The PDK used here is ASAP7 with modified .lib files: the timing, capacitance and power values were changed, while the .lef, .gds and wire RC files are unchanged. All results below are for the modified .lib, and differ from what the original PDK gives.

## config.mk

```make
export PLATFORM = asap7
export DESIGN_NAME = branch_ctrl_flat
export DESIGN_NICKNAME = d
export VERILOG_FILES = /design/src/rtl/branch_ctrl_pkg.sv /design/src/rtl/branch_ctrl_if.sv /design/src/rtl/branch_ctrl_cond_eval.sv /design/src/rtl/branch_ctrl.sv /design/src/flat_wrapper.sv
export SDC_FILE = /design/constraint.sdc
export NUM_CORES = 1
export LEC_CHECK = 0
export ABC_CLOCK_PERIOD_IN_PS = 480
export BUFFER_PORTS_ARGS = -buffer_cell BUFx2_ASAP7_75t_R
export CAP_MARGIN = 15
export CORE_MARGIN = 2
export CORE_UTILIZATION = 45
export CORNER = TC
export CTS_CLUSTER_SIZE = 28
export DETAILED_ROUTE_END_ITERATION = 10
export PLACE_DENSITY = 0.73
export SLEW_MARGIN = 20
export SYNTH_ARGS = -nofsm -noshare
export SYNTH_HDL_FRONTEND = slang
export SYNTH_SLANG_ARGS = --single-unit
export TC_NLDM_LIB_FILES = /design/modified/asap7sc7p5t_AO_RVT_TT_nldm_211120.lib /design/modified/asap7sc7p5t_INVBUF_RVT_TT_nldm_220122.lib /design/modified/asap7sc7p5t_OA_RVT_TT_nldm_211120.lib /design/modified/asap7sc7p5t_SIMPLE_RVT_TT_nldm_211120.lib /design/modified/asap7sc7p5t_SEQ_RVT_TT_nldm_220123.lib
```

## constraint.sdc

```tcl
# times in ps, capacitances in fF
create_clock -name clk -period 480 [get_ports clk]
set_clock_uncertainty 10 [all_clocks]
set_input_delay 96 -clock clk [delete_from_list [all_inputs] [get_ports clk]]
set_output_delay 96 -clock clk [all_outputs]
set_load 2 [all_outputs]
```

## src/rtl/branch_ctrl_pkg.sv

```systemverilog
// Shared encodings for the branch controller: condition codes, flag bit positions, FSM states.
package branch_pkg;

  typedef enum logic [2:0] {
    CC_NEQ    = 3'b000,
    CC_EQ     = 3'b001,
    CC_GT     = 3'b010,
    CC_LT     = 3'b011,
    CC_GTE    = 3'b100,
    CC_LTE    = 3'b101,
    CC_OVFL   = 3'b110,
    CC_UNCOND = 3'b111
  } cc_e;

  localparam int FLAG_N = 2;
  localparam int FLAG_Z = 1;
  localparam int FLAG_V = 0;

  typedef enum logic [1:0] {
    IDLE       = 2'b00,
    WAIT_FLAGS = 2'b01,
    REDIRECT   = 2'b10
  } state_e;

endpackage

```

## src/rtl/branch_ctrl_if.sv

```systemverilog
// Bundle between the pipeline (master) and the branch controller (slave).
interface branch_ctrl_if #(
  parameter int ADDR_W = 16
) ();

  logic              stall_in;
  logic              br_valid;
  logic [2:0]        br_cond;
  logic [ADDR_W-1:0] br_target;
  logic              ex_sets_flags;
  logic [2:0]        flag_wr_en;
  logic [2:0]        alu_flags;
  logic [2:0]        flag_reg;
  logic              stall_out;
  logic              pc_sel;
  logic              flush;
  logic [ADDR_W-1:0] pc_target;

  modport master (
    output stall_in, br_valid, br_cond, br_target, ex_sets_flags, flag_wr_en, alu_flags,
    input  flag_reg, stall_out, pc_sel, flush, pc_target
  );

  modport slave (
    input  stall_in, br_valid, br_cond, br_target, ex_sets_flags, flag_wr_en, alu_flags,
    output flag_reg, stall_out, pc_sel, flush, pc_target
  );

endinterface

```

## src/rtl/branch_ctrl_cond_eval.sv

```systemverilog
// Combinational branch condition evaluator: ccc code against an {N,Z,V} flag set.
module cond_eval
  import branch_pkg::*;
(
  input  logic [2:0] cond_i,
  input  logic [2:0] flags_i,
  output logic       taken_o
);

  logic n, z, v;

  assign n = flags_i[FLAG_N];
  assign z = flags_i[FLAG_Z];
  assign v = flags_i[FLAG_V];

  always_comb begin
    taken_o = 1'b0;
    case (cond_i)
      CC_NEQ:    taken_o = ~z;
      CC_EQ:     taken_o = z;
      CC_GT:     taken_o = ~z & ~n;
      CC_LT:     taken_o = n;
      CC_GTE:    taken_o = z | ~n;
      CC_LTE:    taken_o = n | z;
      CC_OVFL:   taken_o = v;
      CC_UNCOND: taken_o = 1'b1;
      default:   taken_o = 1'b0;
    endcase
  end

endmodule

```

## src/rtl/branch_ctrl.sv

```systemverilog
// Branch resolution sequencer: owns the {N,Z,V} flags and issues a registered one-cycle redirect.
// Define BRANCH_FLAG_BYPASS_EN to forward EX flag writes into evaluation instead of stalling.
module branch_ctrl
  import branch_pkg::*;
#(
  parameter int ADDR_W = 16
) (
  input  logic          clk,
  input  logic          rst,
  branch_ctrl_if.slave  bus
);

  state_e            state_q, state_d;
  logic [2:0]        flags_q, flags_d;
  logic [2:0]        heldCond_q, heldCond_d;
  logic [ADDR_W-1:0] heldTarget_q, heldTarget_d;
  logic [ADDR_W-1:0] pcTarget_q, pcTarget_d;
  logic              hazard;
  logic              hazardStall;
  logic [2:0]        idleFlags;
  logic [2:0]        evalCond;
  logic [2:0]        evalFlags;
  logic              taken;

  assign flags_d = (bus.flag_wr_en & bus.alu_flags) | (~bus.flag_wr_en & flags_q);

`ifdef BRANCH_FLAG_BYPASS_EN
  assign hazard    = 1'b0;
  assign idleFlags = flags_d;
`else
  assign hazard    = bus.ex_sets_flags;
  assign idleFlags = flags_q;
`endif

  // A branch parked in WAIT_FLAGS is re-evaluated from its held ccc against the freshly written flags.
  assign evalCond  = (state_q == WAIT_FLAGS) ? heldCond_q : bus.br_cond;
  assign evalFlags = (state_q == WAIT_FLAGS) ? flags_q : idleFlags;

  cond_eval u_cond_eval (
    .cond_i  (evalCond),
    .flags_i (evalFlags),
    .taken_o (taken)
  );

  always_comb begin
    state_d      = state_q;
    heldCond_d   = heldCond_q;
    heldTarget_d = heldTarget_q;
    pcTarget_d   = pcTarget_q;
    hazardStall  = 1'b0;
    case (state_q)
      IDLE: begin
        if (bus.br_valid) begin
          if (hazard) begin
            hazardStall  = 1'b1;
            heldCond_d   = bus.br_cond;
            heldTarget_d = bus.br_target;
            state_d      = WAIT_FLAGS;
          end else if (taken) begin
            pcTarget_d = bus.br_target;
            state_d    = REDIRECT;
          end
        end
      end
      WAIT_FLAGS: begin
        if (taken) begin
          pcTarget_d = heldTarget_q;
          state_d    = REDIRECT;
        end else begin
          state_d = IDLE;
        end
      end
      REDIRECT: state_d = IDLE;
      default:  state_d = IDLE;
    endcase
  end

  always_ff @(posedge clk or posedge rst) begin
    if (rst) begin
      state_q      <= IDLE;
      flags_q      <= 3'b000;
      heldCond_q   <= 3'b000;
      heldTarget_q <= '0;
      pcTarget_q   <= '0;
    end else if (!bus.stall_in) begin
      state_q      <= state_d;
      flags_q      <= flags_d;
      heldCond_q   <= heldCond_d;
      heldTarget_q <= heldTarget_d;
      pcTarget_q   <= pcTarget_d;
    end
  end

  assign bus.flag_reg  = flags_q;
  assign bus.stall_out = hazardStall;
  assign bus.pc_sel    = (state_q == REDIRECT);
  assign bus.flush     = (state_q == REDIRECT);
  assign bus.pc_target = pcTarget_q;

endmodule

```

## src/flat_wrapper.sv

```systemverilog
// flat-port wrapper written by rule: the top's interface ports become plain ports
module branch_ctrl_flat import branch_pkg::*;
#(
  parameter int ADDR_W = 16
)
  (clk, rst, bus_stall_in, bus_br_valid, bus_br_cond, bus_br_target, bus_ex_sets_flags, bus_flag_wr_en, bus_alu_flags, bus_flag_reg, bus_stall_out, bus_pc_sel, bus_flush, bus_pc_target);
  branch_ctrl_if #(.ADDR_W(ADDR_W)) bus_i ();
  input  logic clk;
  input  logic rst;
  input wire logic [$bits(bus_i.stall_in)-1:0] bus_stall_in;
  input wire logic [$bits(bus_i.br_valid)-1:0] bus_br_valid;
  input wire logic [$bits(bus_i.br_cond)-1:0] bus_br_cond;
  input wire logic [$bits(bus_i.br_target)-1:0] bus_br_target;
  input wire logic [$bits(bus_i.ex_sets_flags)-1:0] bus_ex_sets_flags;
  input wire logic [$bits(bus_i.flag_wr_en)-1:0] bus_flag_wr_en;
  input wire logic [$bits(bus_i.alu_flags)-1:0] bus_alu_flags;
  output wire logic [$bits(bus_i.flag_reg)-1:0] bus_flag_reg;
  output wire logic [$bits(bus_i.stall_out)-1:0] bus_stall_out;
  output wire logic [$bits(bus_i.pc_sel)-1:0] bus_pc_sel;
  output wire logic [$bits(bus_i.flush)-1:0] bus_flush;
  output wire logic [$bits(bus_i.pc_target)-1:0] bus_pc_target;
  assign bus_i.stall_in = bus_stall_in;
  assign bus_i.br_valid = bus_br_valid;
  assign bus_i.br_cond = bus_br_cond;
  assign bus_i.br_target = bus_br_target;
  assign bus_i.ex_sets_flags = bus_ex_sets_flags;
  assign bus_i.flag_wr_en = bus_flag_wr_en;
  assign bus_i.alu_flags = bus_alu_flags;
  assign bus_flag_reg = bus_i.flag_reg;
  assign bus_stall_out = bus_i.stall_out;
  assign bus_pc_sel = bus_i.pc_sel;
  assign bus_flush = bus_i.flush;
  assign bus_pc_target = bus_i.pc_target;
  branch_ctrl #(.ADDR_W(ADDR_W)) u_core (.clk(clk), .rst(rst), .bus(bus_i));
endmodule
```

## asap7_excerpts/config.mk

```make
# Some lines of asap7/config.mk
# A value set with ?= is a default, which the design's own settings replace.
export DONT_USE_CELLS          = *x1p*_ASAP7* *xp*_ASAP7*
export DONT_USE_CELLS          += SDF* ICG*
export PLACE_DENSITY ?= 0.60
export MIN_ROUTING_LAYER       ?= M2
export MIN_CLK_ROUTING_LAYER   ?= M4
export MAX_ROUTING_LAYER       ?= M7
```

## asap7_excerpts/tech.lef

```lef
# Some lines of asap7/lef/asap7_tech_1x_201209.lef
LAYER M2
  TYPE ROUTING ;
  DIRECTION HORIZONTAL ;
  WIDTH 0.018 ;
  PITCH 0.045 0.036 ;
END M2
LAYER M3
  TYPE ROUTING ;
  DIRECTION VERTICAL ;
  PITCH 0.036 ;
  WIDTH 0.018 ;
END M3
LAYER M4
  TYPE ROUTING ;
  DIRECTION HORIZONTAL ;
  PITCH 0.048 ;
  WIDTH 0.024 ;
END M4
LAYER M5
  TYPE ROUTING ;
  DIRECTION VERTICAL ;
  PITCH 0.048 ;
  WIDTH 0.024 ;
END M5
LAYER M6
  TYPE ROUTING ;
  DIRECTION HORIZONTAL ;
  PITCH 0.064 ;
  WIDTH 0.032 ;
END M6
LAYER M7
  TYPE ROUTING ;
  DIRECTION VERTICAL ;
  PITCH 0.064 ;
  WIDTH 0.032 ;
  TYPE ROUTING ;
  DIRECTION VERTICAL ;
END M7
# Some lines of asap7/lef/asap7sc7p5t_28_R_1x_220121a.lef
SITE asap7sc7p5t
  CLASS CORE ;
  SIZE 0.054 BY 0.270 ;
END asap7sc7p5t
```

## asap7_excerpts/setRC.tcl

```tcl
# Some lines of asap7/setRC.tcl
# kohm/um and fF/um, for estimates until the routed wires are extracted.
set_layer_rc -layer M2 -resistance 4.62311E-02 -capacitance 1.84542E-01
set_layer_rc -layer M3 -resistance 3.63251E-02 -capacitance 1.53955E-01
set_layer_rc -layer M4 -resistance 2.03083E-02 -capacitance 1.89434E-01
set_layer_rc -layer M5 -resistance 1.93005E-02 -capacitance 1.71593E-01
set_layer_rc -layer M6 -resistance 1.18619E-02 -capacitance 1.76146E-01
set_layer_rc -layer M7 -resistance 1.25311E-02 -capacitance 1.47030E-01
set_wire_rc -signal -resistance 3.23151E-02 -capacitance 1.73323E-01
set_wire_rc -clock -resistance 5.13971E-02 -capacitance 1.44549E-01
```

## asap7_excerpts/modified/cells.lib

```liberty
/* Modified .lib (not the original ASAP7 values) */
/* An excerpt, not the whole library; the values are the modified ones that the flow read. Cells:
   for some kinds of gate, the type with the most instances after synthesis of the first run. It
   also covers part of the worst setup path after layout of the first run. Delay tables are given
   for some arcs of that path, cut to the rows and columns near its slews and loads. Where several
   tables fit an arc's edges, the slowest sets its delay; tables that set no delay on this path are
   left out. Further tables are examples, with their first few index points only. Units and nominal
   conditions, the same in each file, are given once. Other cells, attributes and tables are
   omitted. */
/* /design/modified/asap7sc7p5t_AO_RVT_TT_nldm_211120.lib (modified) */
library (asap7sc7p5t_AO_RVT_TT_nldm_211120) {
  delay_model : table_lookup;
  capacitive_load_unit (1,ff);
  leakage_power_unit : "1pW";
  time_unit : "1ps";
  voltage_unit : "1V";
  input_threshold_pct_fall : 50;
  input_threshold_pct_rise : 50;
  nom_voltage : 0.7;
  output_threshold_pct_fall : 50;
  output_threshold_pct_rise : 50;
  slew_lower_threshold_pct_fall : 10;
  slew_lower_threshold_pct_rise : 10;
  slew_upper_threshold_pct_fall : 90;
  slew_upper_threshold_pct_rise : 90;
  lu_table_template (delay_template_7x7_x1) {
    variable_1 : input_net_transition;
    variable_2 : total_output_net_capacitance;
  }
  cell (AO21x2_ASAP7_75t_R) {
    area : 0.10206;
    pin (Y) {
      direction : output;
      function : "(A1 * A2) + (B)";
      timing () {
        related_pin : "B";
        timing_sense : positive_unate;
        timing_type : combinational;
        when : "(!A1 * A2)";
        cell_fall (delay_template_7x7_x1) {
          index_1 ("10, 20, 40, 80");
          index_2 ("11.52, 23.04");
          values ( \
            "62.9512, 89.0368", \
            "66.4936, 92.5869", \
            "73.1783, 99.2666", \
            "84.0807, 110.329" \
          );
        }
      }
    }
    pin (A1) {
      direction : input;
      capacitance : 0.573029;
    }
    pin (A2) {
      direction : input;
      capacitance : 0.588954;
    }
    pin (B) {
      direction : input;
      capacitance : 0.589619;
    }
  }
  cell (AOI211x1_ASAP7_75t_R) {
    area : 0.17496;
    leakage_power () {
      value : 91.6663;
    }
    pin (Y) {
      direction : output;
      function : "(!A1 * !B * !C) + (!A2 * !B * !C)";
    }
    pin (A1) {
      direction : input;
      capacitance : 0.845993;
    }
    pin (A2) {
      direction : input;
      capacitance : 0.93221;
    }
    pin (B) {
      direction : input;
      capacitance : 0.907092;
    }
    pin (C) {
      direction : input;
      capacitance : 0.993116;
    }
  }
}
/* /design/modified/asap7sc7p5t_INVBUF_RVT_TT_nldm_220122.lib (modified) */
library (asap7sc7p5t_INVBUF_RVT_TT_nldm_211120) {
  lu_table_template (delay_template_7x7_x1) {
    variable_1 : input_net_transition;
    variable_2 : total_output_net_capacitance;
  }
  cell (BUFx2_ASAP7_75t_R) {
    area : 0.0729;
    leakage_power () {
      value : 155.526;
    }
    pin (Y) {
      direction : output;
      function : "A";
    }
    pin (A) {
      direction : input;
      capacitance : 0.774705;
    }
  }
  cell (BUFx3_ASAP7_75t_R) {
    area : 0.08748;
    pin (Y) {
      direction : output;
      function : "A";
      timing () {
        related_pin : "A";
        timing_sense : positive_unate;
        timing_type : combinational;
        cell_fall (delay_template_7x7_x1) {
          index_1 ("40, 80");
          index_2 ("2.88, 5.76, 11.52");
          values ( \
            "26.2795, 29.5994, 35.3592", \
            "33.8045, 37.3181, 43.2749" \
          );
        }
      }
    }
    pin (A) {
      direction : input;
      capacitance : 0.912905;
    }
  }
  cell (INVx1_ASAP7_75t_R) {
    area : 0.04374;
    leakage_power () {
      value : 70.5991;
    }
    pin (Y) {
      direction : output;
      function : "!A";
      timing () {
        related_pin : "A";
        timing_sense : negative_unate;
        timing_type : combinational;
        cell_rise (delay_template_7x7_x1) {
          index_1 ("5, 10");
          index_2 ("0.72, 1.44, 2.88");
          values ( \
            "4.97315, 7.0857, 11.2144", \
            "6.26354, 8.36345, 12.4653" \
          );
        }
      }
    }
    pin (A) {
      direction : input;
      capacitance : 0.657124;
    }
  }
}
/* /design/modified/asap7sc7p5t_OA_RVT_TT_nldm_211120.lib (modified) */
library (asap7sc7p5t_OA_RVT_TT_nldm_211120) {
  lu_table_template (delay_template_7x7_x1) {
    variable_1 : input_net_transition;
    variable_2 : total_output_net_capacitance;
  }
  power_lut_template (power_template_7x7_x1) {
    variable_1 : input_transition_time;
    variable_2 : total_output_net_capacitance;
  }
  cell (OA21x2_ASAP7_75t_R) {
    area : 0.10206;
    leakage_power () {
      value : 215.165;
    }
    pin (Y) {
      direction : output;
      function : "(A1 * B) + (A2 * B)";
      internal_power () {
        related_pin : "B";
        when : "(!A1 * A2)";
        rise_power (power_template_7x7_x1) {
          index_1 ("5, 10, 20");
          index_2 ("1.44, 2.88");
          values ( \
            "0.229987, 0.241101", \
            "0.225084, 0.235863", \
            "0.219543, 0.224533" \
          );
        }
      }
    }
    pin (A1) {
      direction : input;
      capacitance : 0.848667;
    }
    pin (A2) {
      direction : input;
      capacitance : 0.894883;
    }
    pin (B) {
      direction : input;
      capacitance : 0.876161;
    }
  }
  cell (OA221x2_ASAP7_75t_R) {
    area : 0.23328;
    pin (Y) {
      direction : output;
      function : "(A1 * B1 * C) + (A1 * B2 * C) + (A2 * B1 * C) + (A2 * B2 * C)";
      timing () {
        related_pin : "B1";
        timing_sense : positive_unate;
        timing_type : combinational;
        when : "(A1 * !A2 * !B2 * C)";
        cell_fall (delay_template_7x7_x1) {
          index_1 ("10, 20, 40");
          index_2 ("1.44, 2.88");
          values ( \
            "35.0294, 39.2373", \
            "37.6016, 41.8071", \
            "42.9944, 47.1942" \
          );
        }
      }
    }
    pin (A1) {
      direction : input;
      capacitance : 1.32506;
    }
    pin (A2) {
      direction : input;
      capacitance : 1.42;
    }
    pin (B1) {
      direction : input;
      capacitance : 1.29682;
    }
    pin (B2) {
      direction : input;
      capacitance : 1.39621;
    }
    pin (C) {
      direction : input;
      capacitance : 1.37413;
    }
  }
}
/* /design/modified/asap7sc7p5t_SIMPLE_RVT_TT_nldm_211120.lib (modified) */
library (asap7sc7p5t_SIMPLE_RVT_TT_nldm_211120) {
  lu_table_template (delay_template_7x7_x1) {
    variable_1 : input_net_transition;
    variable_2 : total_output_net_capacitance;
  }
  power_lut_template (power_template_7x7_x1) {
    variable_1 : input_transition_time;
    variable_2 : total_output_net_capacitance;
  }
  cell (AND4x1_ASAP7_75t_R) {
    area : 0.10206;
    leakage_power () {
      value : 131.743;
    }
    pin (Y) {
      direction : output;
      function : "(A * B * C * D)";
      timing () {
        related_pin : "D";
        timing_sense : positive_unate;
        timing_type : combinational;
        cell_fall (delay_template_7x7_x1) {
          index_1 ("20, 40");
          index_2 ("0.72, 1.44");
          values ( \
            "23.3466, 26.3081", \
            "29.8139, 32.8919" \
          );
        }
      }
    }
    pin (A) {
      direction : input;
      capacitance : 0.778952;
    }
    pin (B) {
      direction : input;
      capacitance : 0.723803;
    }
    pin (C) {
      direction : input;
      capacitance : 0.719588;
    }
    pin (D) {
      direction : input;
      capacitance : 0.74379;
    }
  }
  cell (NAND2x1_ASAP7_75t_R) {
    area : 0.08748;
    leakage_power () {
      value : 121.343;
    }
    pin (Y) {
      direction : output;
      function : "(!A) + (!B)";
      timing () {
        related_pin : "A";
        timing_sense : negative_unate;
        timing_type : combinational;
        cell_rise (delay_template_7x7_x1) {
          index_1 ("5, 10");
          index_2 ("0.72, 1.44, 2.88");
          values ( \
            "9.54693, 12.274, 17.593", \
            "11.1251, 13.9417, 19.2429" \
          );
        }
      }
      internal_power () {
        related_pin : "B";
        rise_power (power_template_7x7_x1) {
          index_1 ("5, 10, 20");
          index_2 ("0.72, 1.44");
          values ( \
            "0.279209, 0.290316", \
            "0.268224, 0.276926", \
            "0.257358, 0.263979" \
          );
        }
      }
    }
    pin (A) {
      direction : input;
      capacitance : 1.44567;
    }
    pin (B) {
      direction : input;
      capacitance : 1.44588;
    }
  }
  cell (OR3x1_ASAP7_75t_R) {
    area : 0.08748;
    leakage_power () {
      value : 125.459;
    }
    pin (Y) {
      direction : output;
      function : "(A) + (B) + (C)";
    }
    pin (A) {
      direction : input;
      capacitance : 0.780792;
    }
    pin (B) {
      direction : input;
      capacitance : 0.730042;
    }
    pin (C) {
      direction : input;
      capacitance : 0.730419;
    }
  }
  cell (OR4x1_ASAP7_75t_R) {
    area : 0.10206;
    pin (Y) {
      direction : output;
      function : "(A) + (B) + (C) + (D)";
      timing () {
        related_pin : "A";
        timing_sense : positive_unate;
        timing_type : combinational;
        cell_fall (delay_template_7x7_x1) {
          index_1 ("10, 20");
          index_2 ("1.44, 2.88");
          values ( \
            "41.0078, 48.4117", \
            "43.6277, 51.0022" \
          );
        }
      }
    }
    pin (A) {
      direction : input;
      capacitance : 0.786951;
    }
    pin (B) {
      direction : input;
      capacitance : 0.728449;
    }
    pin (C) {
      direction : input;
      capacitance : 0.723066;
    }
    pin (D) {
      direction : input;
      capacitance : 0.748746;
    }
  }
  cell (TIEHIx1_ASAP7_75t_R) {
    area : 0.04374;
    leakage_power () {
      value : 0.797918;
    }
    pin (H) {
      direction : output;
      function : "1";
    }
  }
}
/* /design/modified/asap7sc7p5t_SEQ_RVT_TT_nldm_220123.lib (modified) */
library (asap7sc7p5t_SEQ_RVT_TT_nldm_220123) {
  lu_table_template (delay_template_7x7) {
    variable_1 : input_net_transition;
    variable_2 : total_output_net_capacitance;
  }
  power_lut_template (passive_power_template_7x1) {
    variable_1 : input_transition_time;
  }
  cell (DFFASRHQNx1_ASAP7_75t_R) {
    area : 0.37908;
    leakage_power () {
      value : 317.411;
    }
    pin (QN) {
      direction : output;
      function : "IQN";
      timing () {
        related_pin : "CLK";
        timing_sense : non_unate;
        timing_type : rising_edge;
        cell_fall (delay_template_7x7) {
          index_1 ("20, 40, 80");
          index_2 ("5.76, 11.52, 23.04");
          values ( \
            "108.887, 136.346, 185.589", \
            "116.09, 143.568, 192.773", \
            "126.535, 154.018, 203.236" \
          );
        }
      }
    }
    pin (CLK) {
      direction : input;
      capacitance : 0.536963;
      internal_power () {
        when : "(!D * !RESETN * !SETN * !QN)";
        rise_power (passive_power_template_7x1) {
          index_1 ("5, 10, 20");
          values ( \
            "0.347118, 0.34334, 0.336996" \
          );
        }
      }
    }
    pin (D) {
      direction : input;
      capacitance : 0.651548;
    }
    pin (RESETN) {
      direction : input;
      capacitance : 0.858156;
    }
    pin (SETN) {
      direction : input;
      capacitance : 1.25216;
    }
    ff (IQN,IQNN) {
      clear : "!SETN";
      clocked_on : "CLK";
      next_state : "!D";
      preset : "!RESETN";
    }
  }
}
```

Results with the modified .lib:
### Use of the excerpt's cells after synthesis of the first run

Cells by type:

| cell type | number | total area (um2) |
|---|---|---|
| OA21x2 | 41 | 4.184 |
| DFFASRHQNx1 | 40 | 15.163 |
| NAND2x1 | 36 | 3.149 |
| INVx1 | 27 | 1.181 |
| AOI211x1 | 16 | 2.799 |
| BUFx2 | 14 | 1.021 |
| AO21x2 | 10 | 1.021 |
| AND4x1 | 6 | 0.612 |
| OR3x1 | 2 | 0.175 |
| OA221x2 | 1 | 0.233 |
| OR4x1 | 1 | 0.102 |
| BUFx3 | 1 | 0.087 |
| TIEHIx1 | 1 | 0.044 |
| other types (13) | 35 | 3.791 |
| total | 231 | 33.563 |

### Slew, load and delay along the final worst setup path of the first run

Extracted parasitics: loads include the wires, and delays are computed at the effective capacitance, not at the whole load.

| launch | value |
|---|---|
| path type | register to register |
| launch clock arrival | 50.8 ps |

Arcs:

| cell type | pins | edge in and out | wire delay to the input (ps) | slew at the input (ps) | fanout | load capacitance (fF) | arc delay (ps) |
|---|---|---|---|---|---|---|---|
| DFFASRHQNx1 | CLK -> QN | rise -> fall | 0.0 | 35.5 | 6 | 6.50 | 117.9 |
| BUFx3 | A -> Y | fall -> fall | 0.3 | 79.7 | 7 | 9.01 | 40.1 |
| AND4x1 | D -> Y | fall -> fall | 1.1 | 24.6 | 1 | 1.32 | 27.3 |
| OA221x2 | B1 -> Y | fall -> fall | 0.1 | 14.6 | 1 | 0.92 | 34.7 |
| OR4x1 | A -> Y | fall -> fall | 0.1 | 12.5 | 2 | 1.82 | 43.5 |
| AO21x2 | B -> Y | fall -> fall | 0.3 | 25.0 | 17 | 13.79 | 71.1 |
| AO21x2 | A2 -> Y | fall -> fall | 4.4 | 77.9 | 1 | 0.69 | 55.1 |

| end of the path | value |
|---|---|
| arrival | 446.7 ps |
| data required time | 514.7 ps |
| setup slack | 67.9 ps |

Results with the modified .lib:
==> impl_metrics.env, run 1 <==
export IMPL_p_leak_nw=29.8
export IMPL_vias=2385
export IMPL_rsz0062_at_grt="false"
export IMPL_ios=52
export IMPL_synth_xor_area_share_pct=0
export IMPL_hold_ws_ps=45.2
export IMPL_worstPathMaxFanout=17
export IMPL_hold_viol=0
export IMPL_drtIter0Drc=49
export IMPL_drive_above_1_share_pct=40.6
export IMPL_avgSynthCellArea_um2=0.145
export IMPL_dpl_cell_area_um2=40.2
export IMPL_wl_m2_um=245
export IMPL_start_kind="flip-flop"
export IMPL_fin_crit_sh_pct=85.8
export IMPL_first_global_vias=2139
export IMPL_max_cap_violations=0
export IMPL_cts_buffers=5
export IMPL_synthAdderAreaFrac_pct=0
export IMPL_finalSetupViolCount=0
export IMPL_async_flop_share_pct=100
export IMPL_postRouteAntennaNets=0
export IMPL_outcome="completed"
export IMPL_synth_comb_area_leader="compound AO/OA/AOI/OAI gates"
export IMPL_fillCellCount=415
export IMPL_seqPwrFrac_pct=44.4
export IMPL_p_int_mw=0.316
export IMPL_clk_pin_slew_ps=36
export IMPL_htreeDepth=2
export IMPL_synth_simple_area_share_pct=13.7
export IMPL_route_m3_wl_um=315
export IMPL_grt_max_degree=41
export IMPL_synthFlopType="DFFASRHQNx1"
export IMPL_wl_per_cell_um=1.74
export IMPL_worst_pin_slew_ps=128
export IMPL_fin_util_pct=57.2
export IMPL_drc=0
export IMPL_hp_class="in -> reg"
export IMPL_area_growth_pct=21.6
export IMPL_dieArea_um2=160
export IMPL_overflow=0
export IMPL_cts_tree="done"
export IMPL_sw_frac_of_total_pct=32.7
export IMPL_nets=349
export IMPL_wl_um=665
export IMPL_grt_pass1_wl_um=1080
export IMPL_clk_latency_ps=51
export IMPL_drv_slew=0
export IMPL_die_y_um=12.6
export IMPL_relSlewSlack_pct=59.9
export IMPL_irDropWorstVdd_v=0.00246
export IMPL_synth_compound_area_share_pct=32.8
export IMPL_tns_ps=0
export IMPL_std_cell_rows=31
export IMPL_gr_usage_all_layers_pct=5.12
export IMPL_stdcell_area_um2=40.8
export IMPL_min_period_ps=412
export IMPL_root_buffer="BUFx2"
export IMPL_dr_pass1_iters=4
export IMPL_cts_setup_buffers=0
export IMPL_cts_sinks=40
export IMPL_hold_buffers=0
export IMPL_yosysWarnings=1
export IMPL_endpoint_kind="flip-flop"
export IMPL_synthCells=231
export IMPL_die_w_um=12.6
export IMPL_synth_seq_cells=40
export IMPL_clock_power_share_pct=13.8
export IMPL_power_frac_comb_pct=41.8
export IMPL_viasPerCell=6.24
export IMPL_routabilityCongestion=0.545
export IMPL_netlist_area_um2=33.6
export IMPL_coreArea_um2=71.4
export IMPL_cp_required_ps=515
export IMPL_worstPathArrival_ps=447
export IMPL_fmax_mhz=2430
export IMPL_synth_seq_area_share_pct=45.2
export IMPL_wl_m4_um=75
export IMPL_cts_resized_gates=0
export IMPL_synth_distinct_cells=26
export IMPL_start_util_pct=47.0
export IMPL_powerDensity_mw_per_mm2=11500
export IMPL_cts_max_path_buffers=2
export IMPL_path_class="reg -> reg"
export IMPL_dp_hpwl_um=512
export IMPL_io_buffers=51
export IMPL_p_sw_mw=0.154
export IMPL_n_antenna_cell=0
## power groups by stage
stage                     clock [mW]  sequential, mW  combinational [mW]
after CTS                     0.0658           0.209               0.198
final                         0.0650           0.209               0.196
after global placement             0           0.212               0.197
after global routing          0.0690           0.210               0.206
after floorplan                    0           0.211               0.149
after detailed placement           0           0.213               0.198
## cell type report
type	count	area, um^2	area share (%)
Clock inverter	1	0.0729	0.179
Timing Repair Buffer	59	4.48	11.0
Multi-Input combinational cell	144	15.6	38.3
Tie cell	40	1.75	4.29
Sequential cell	40	15.2	37.1
Clock buffer	7	0.598	1.46
Tap cell	62	1.81	4.43
Inverter	29	1.34	3.29
## per-layer routing
metal | up-vias | global-route usage, % | share of wire [%]
M7 | - | 0 | 0
M6 | 0 | 0 | 0
M5 | 4 | 1.66 | 4.2
M4 | 31 | 2.67 | 11
M3 | 142 | 9.99 | 47
M2 | 1285 | 10.7 | 37
M1 | 923 | - | -
## final timing paths
kind,start,to,slack [ps],depth (start not counted)
max in group asynchronous,rst,u_core.heldTarget_q[13]$_DFFE_PP0P_,366,3
hold reg to reg,u_core.bus.pc_target[6]$_DFFE_PP0P_,u_core.bus.pc_target[6]$_DFFE_PP0P_,75,2
setup reg to reg,u_core.state_q[1]$_DFFE_PP0P_,u_core.bus.pc_target[0]$_DFFE_PP0P_,68,6
min in group asynchronous,rst,u_core.heldTarget_q[9]$_DFFE_PP0P_,46,3
setup / recovery,u_core.state_q[1]$_DFFE_PP0P_,u_core.bus.pc_target[0]$_DFFE_PP0P_,68,6
hold / removal,bus_alu_flags[2],u_core.bus.flag_reg[2]$_DFFE_PP0N_,45,2
## synthesized netlist by cell type, types with 5 or more instances
cell          n  area (um^2)
AO21x1       15         1.31
AND4x1        6        0.612
AO21x2       10         1.02
OA21x2       41         4.18
NAND2x1      36         3.15
DFFASRHQNx1  40         15.2
AOI211x1     16         2.80
INVx1        27         1.18
BUFx2        14         1.02
OA211x2       5        0.583
## per-stage QoR
stage | setup WS (ps) | total power [mW] | instances
detailed placement | 77.5 | 0.411 | 374
finish | 67.9 | 0.470 | 382
CTS | 68.6 | 0.473 | 382
global placement | 82.6 | 0.409 | 374
floorplan | 65.7 | 0.360 | 270
global route | 55.6 | 0.486 | 382
## worst max-delay path, stage by stage, from the launching register on
cell         delay (ps)
DFFASRHQNx1         118
BUFx3                40
AND4x1               27
OA221x2              35
OR4x1                44
AO21x2               71
AO21x2               55
## cells by family after synthesis
family | count (synthesis)
DFF | 40
AOI/OAI and AO/OA | 94
and+or+nand+nor | 50
buffers and inverters | 46
other | 1
## cell usage in the layout (no fill, tap or decap)
cell	count
BUFx2	56
OA21x2	41
DFFASRHQNx1	40
TIEHIx1	40
NAND2x1	36
INVx1	27
AOI211x1	16
AO21x1	15
AO21x2	10
BUFx3	7
AND4x1	6
OA211x2	5
INVx3	2
OR3x1	2
AND3x1	2
OA22x2	2
OAI21x1	2
BUFx5	2
NAND2x2	1
INVx4	1
NAND3x1	1
AO221x1	1
AOI221x1	1
OA221x2	1
OR4x1	1
AND2x2	1
BUFx6f	1
Note: power is estimated with default switching activity, not from simulation.
==> run 2, diff against run 1 <==
Settings changed: ABC_CLOCK_PERIOD_IN_PS 480 to 360, CELL_PAD_IN_SITES_DETAIL_PLACEMENT from default to 1, CELL_PAD_IN_SITES_GLOBAL_PLACEMENT from default to 2, CORE_UTILIZATION 45 to 33, PLACE_DENSITY 0.73 to 0.82.
Clock period 480 ps to 360 ps, I/O delays scaled along.
Results with the modified .lib:
==> run 2 against run 1 <==
The flow now finishes with violations (setup timing). Cell count grew 5.8%. Clock power increased by 22%. Combinational power grew 43%. Via count rose by 2.9%. Critical endpoint is now u_core.bus.pc_target[12]$_DFFE_PP0P_. Largest power group is now combinational logic.
==> impl_metrics.env, run 2 (synthesis results as in run 1) <==
export IMPL_clk_latency_ps=53
export IMPL_viasPerCell=6.07
export IMPL_hold_buffers=0
export IMPL_cts_max_path_buffers=2
export IMPL_route_m3_wl_um=370
export IMPL_endpoint_kind="flip-flop"
export IMPL_fin_crit_sh_pct=105
export IMPL_fillCellCount=642
export IMPL_p_leak_nw=32.8
export IMPL_rsz0062_at_grt="true"
export IMPL_routabilityCongestion=0.513
export IMPL_cts_buffers=5
export IMPL_irDropWorstVdd_v=0.00387
export IMPL_worstPathMaxFanout=17
export IMPL_hp_start="bus_alu_flags[2]"
export IMPL_drive_above_1_share_pct=43.1
export IMPL_seq_area_um2=15.2
export IMPL_finalSetupViolCount=17
export IMPL_postRouteAntennaNets=0
export IMPL_crit_slowest_cell="DFFASRHQNx1"
export IMPL_worstPathArrival_ps=417
export IMPL_root_buffer="BUFx2"
export IMPL_overflow=0
export IMPL_path_class="reg -> reg"
export IMPL_start_util_pct=34.6
export IMPL_gr_usage_all_layers_pct=4.77
export IMPL_hold_viol=0
export IMPL_cp_required_ps=397
export IMPL_violations="setup timing"
export IMPL_dp_hpwl_um=588
export IMPL_clk_pin_slew_ps=40
export IMPL_min_period_ps=379
export IMPL_wl_per_cell_um=1.90
export IMPL_multi_input_area_um2=15.6
export IMPL_top_layer="M5"
export IMPL_wl_m4_um=71
export IMPL_critPathBufInv=3
export IMPL_drv_slew=0
export IMPL_max_cap_violations=0
export IMPL_vias=2453
export IMPL_io_buffers=51
export IMPL_dieArea_um2=198
export IMPL_area_growth_pct=26.6
export IMPL_hp_class="in -> reg"
export IMPL_cts_sinks=40
export IMPL_nets=361
export IMPL_final_cell_mix="BUFx2 (56), OA21x2 (41), DFFASRHQNx1 (40), TIEHIx1 (40), NAND2x1 (36)"
export IMPL_n_antenna_cell=0
export IMPL_dr_pass1_iters=4
export IMPL_start_kind="flip-flop"
export IMPL_critical_path_max_stage_delay_ps=92
export IMPL_std_cell_rows=36
export IMPL_wl_um=767
export IMPL_htreeDepth=2
export IMPL_power_mw=0.637
export IMPL_path_cells="BUFx3, BUFx6f, AND4x1, OA221x2, OR4x1, AO21x2, BUFx6f, AO21x2"
export IMPL_grt_max_degree=33
export IMPL_setup_worst_path_start="u_core.state_q[1]$_DFFE_PP0P_"
export IMPL_outcome="finished, violations left"
export IMPL_final_common_cell="BUFx2"
export IMPL_die_w_um=14.1
export IMPL_coreArea_um2=97.1
export IMPL_preCtsSetupSlack_ps=-12.9
export IMPL_relSlewSlack_pct=52.7
export IMPL_ios=52
export IMPL_worst_pin_slew_ps=151
export IMPL_timing_final_ws_setup_ps=-19.0
export IMPL_critical_path_top_delay_family="compound AO/OA/AOI/OAI gates"
export IMPL_cts_tree="done"
export IMPL_powerDensity_mw_per_mm2=15000
export IMPL_drc=0
export IMPL_wl_m2_um=291
export IMPL_r2r_start="u_core.state_q[1]$_DFFE_PP0P_"
export IMPL_drtIter0Drc=53
export IMPL_die_y_um=14.1
export IMPL_grt_pass1_wl_um=1220
export IMPL_fmax_mhz=2640
export IMPL_first_global_vias=2413
-- run 2: cell types whose count changed in the layout (fill, tap and decap cells not counted) --
cell | previous run | this run
BUFx6f | 1 | 6
BUFx3 | 7 | 13
INVx5 | 0 | 2
AO21x2 | 10 | 11
BUFx5 | 2 | 1
INVx3 | 2 | 1
AO21x1 | 15 | 14
INVx4 | 1 | 2
-- run 2: final cells by class --
cell class                      instances  share of cell area, %
Tap cell                               72                   4.94
Multi-Input combinational cell        144                   36.8
Sequential cell                        40                   35.7
Tie cell                               40                   4.12
Clock buffer                            5                  0.858
Clock inverter                          3                  0.652
Timing Repair Buffer                   71                   13.8
Inverter                               29                   3.19
-- run 2: repair_timing --
| action | CTS | global route |
|---|---|---|
| endpoints found under the setup margin | 17 | 17 |
| setup buffers | 1 | 1 |
| pin swaps | 2 | 5 |
| gates resized for setup | 0 | 3 |
-- run 2: final timing paths --
kind	end	slack (ps)	cells after the start
setup reg to reg	u_core.bus.pc_target[12]$_DFFE_PP0P_	-19	8
max in group asynchronous	u_core.state_q[1]$_DFFE_PP0P_	230	3
hold / removal	u_core.bus.flag_reg[2]$_DFFE_PP0N_	18	2
setup / recovery	u_core.bus.pc_target[12]$_DFFE_PP0P_	-19	8
min in group asynchronous	u_core.heldTarget_q[1]$_DFFE_PP0P_	19	2
hold reg to reg	u_core.bus.pc_target[8]$_DFFE_PP0P_	74	2
-- run 2: metal layers --
metal,global-route usage [%],vias up
M7,0,-
M6,0,0
M5,1.70,0
M4,2.20,31
M3,9.48,106
M2,9.95,1369
M1,-,947
-- run 2: where the power goes --
part	switching (mW)	internal, mW
clock network	0.0554	0.0242
registers	0.0282	0.248
logic	0.133	0.148
-- run 2: per-stage QoR --
step                      instances  cell area, um^2  hold WS [ps]  TNS [ps]  utilization [%]
after global routing            404             42.5          13.7      -438             43.8
final                           404             42.5          18.0      -243             43.8
after detailed placement        394             41.6          76.7      -185             42.9
after floorplan                 270             35.3          71.8      -779                -
after CTS                       403             42.3          16.8      -273             43.6
after global placement          394             41.6          76.5      -118             42.9
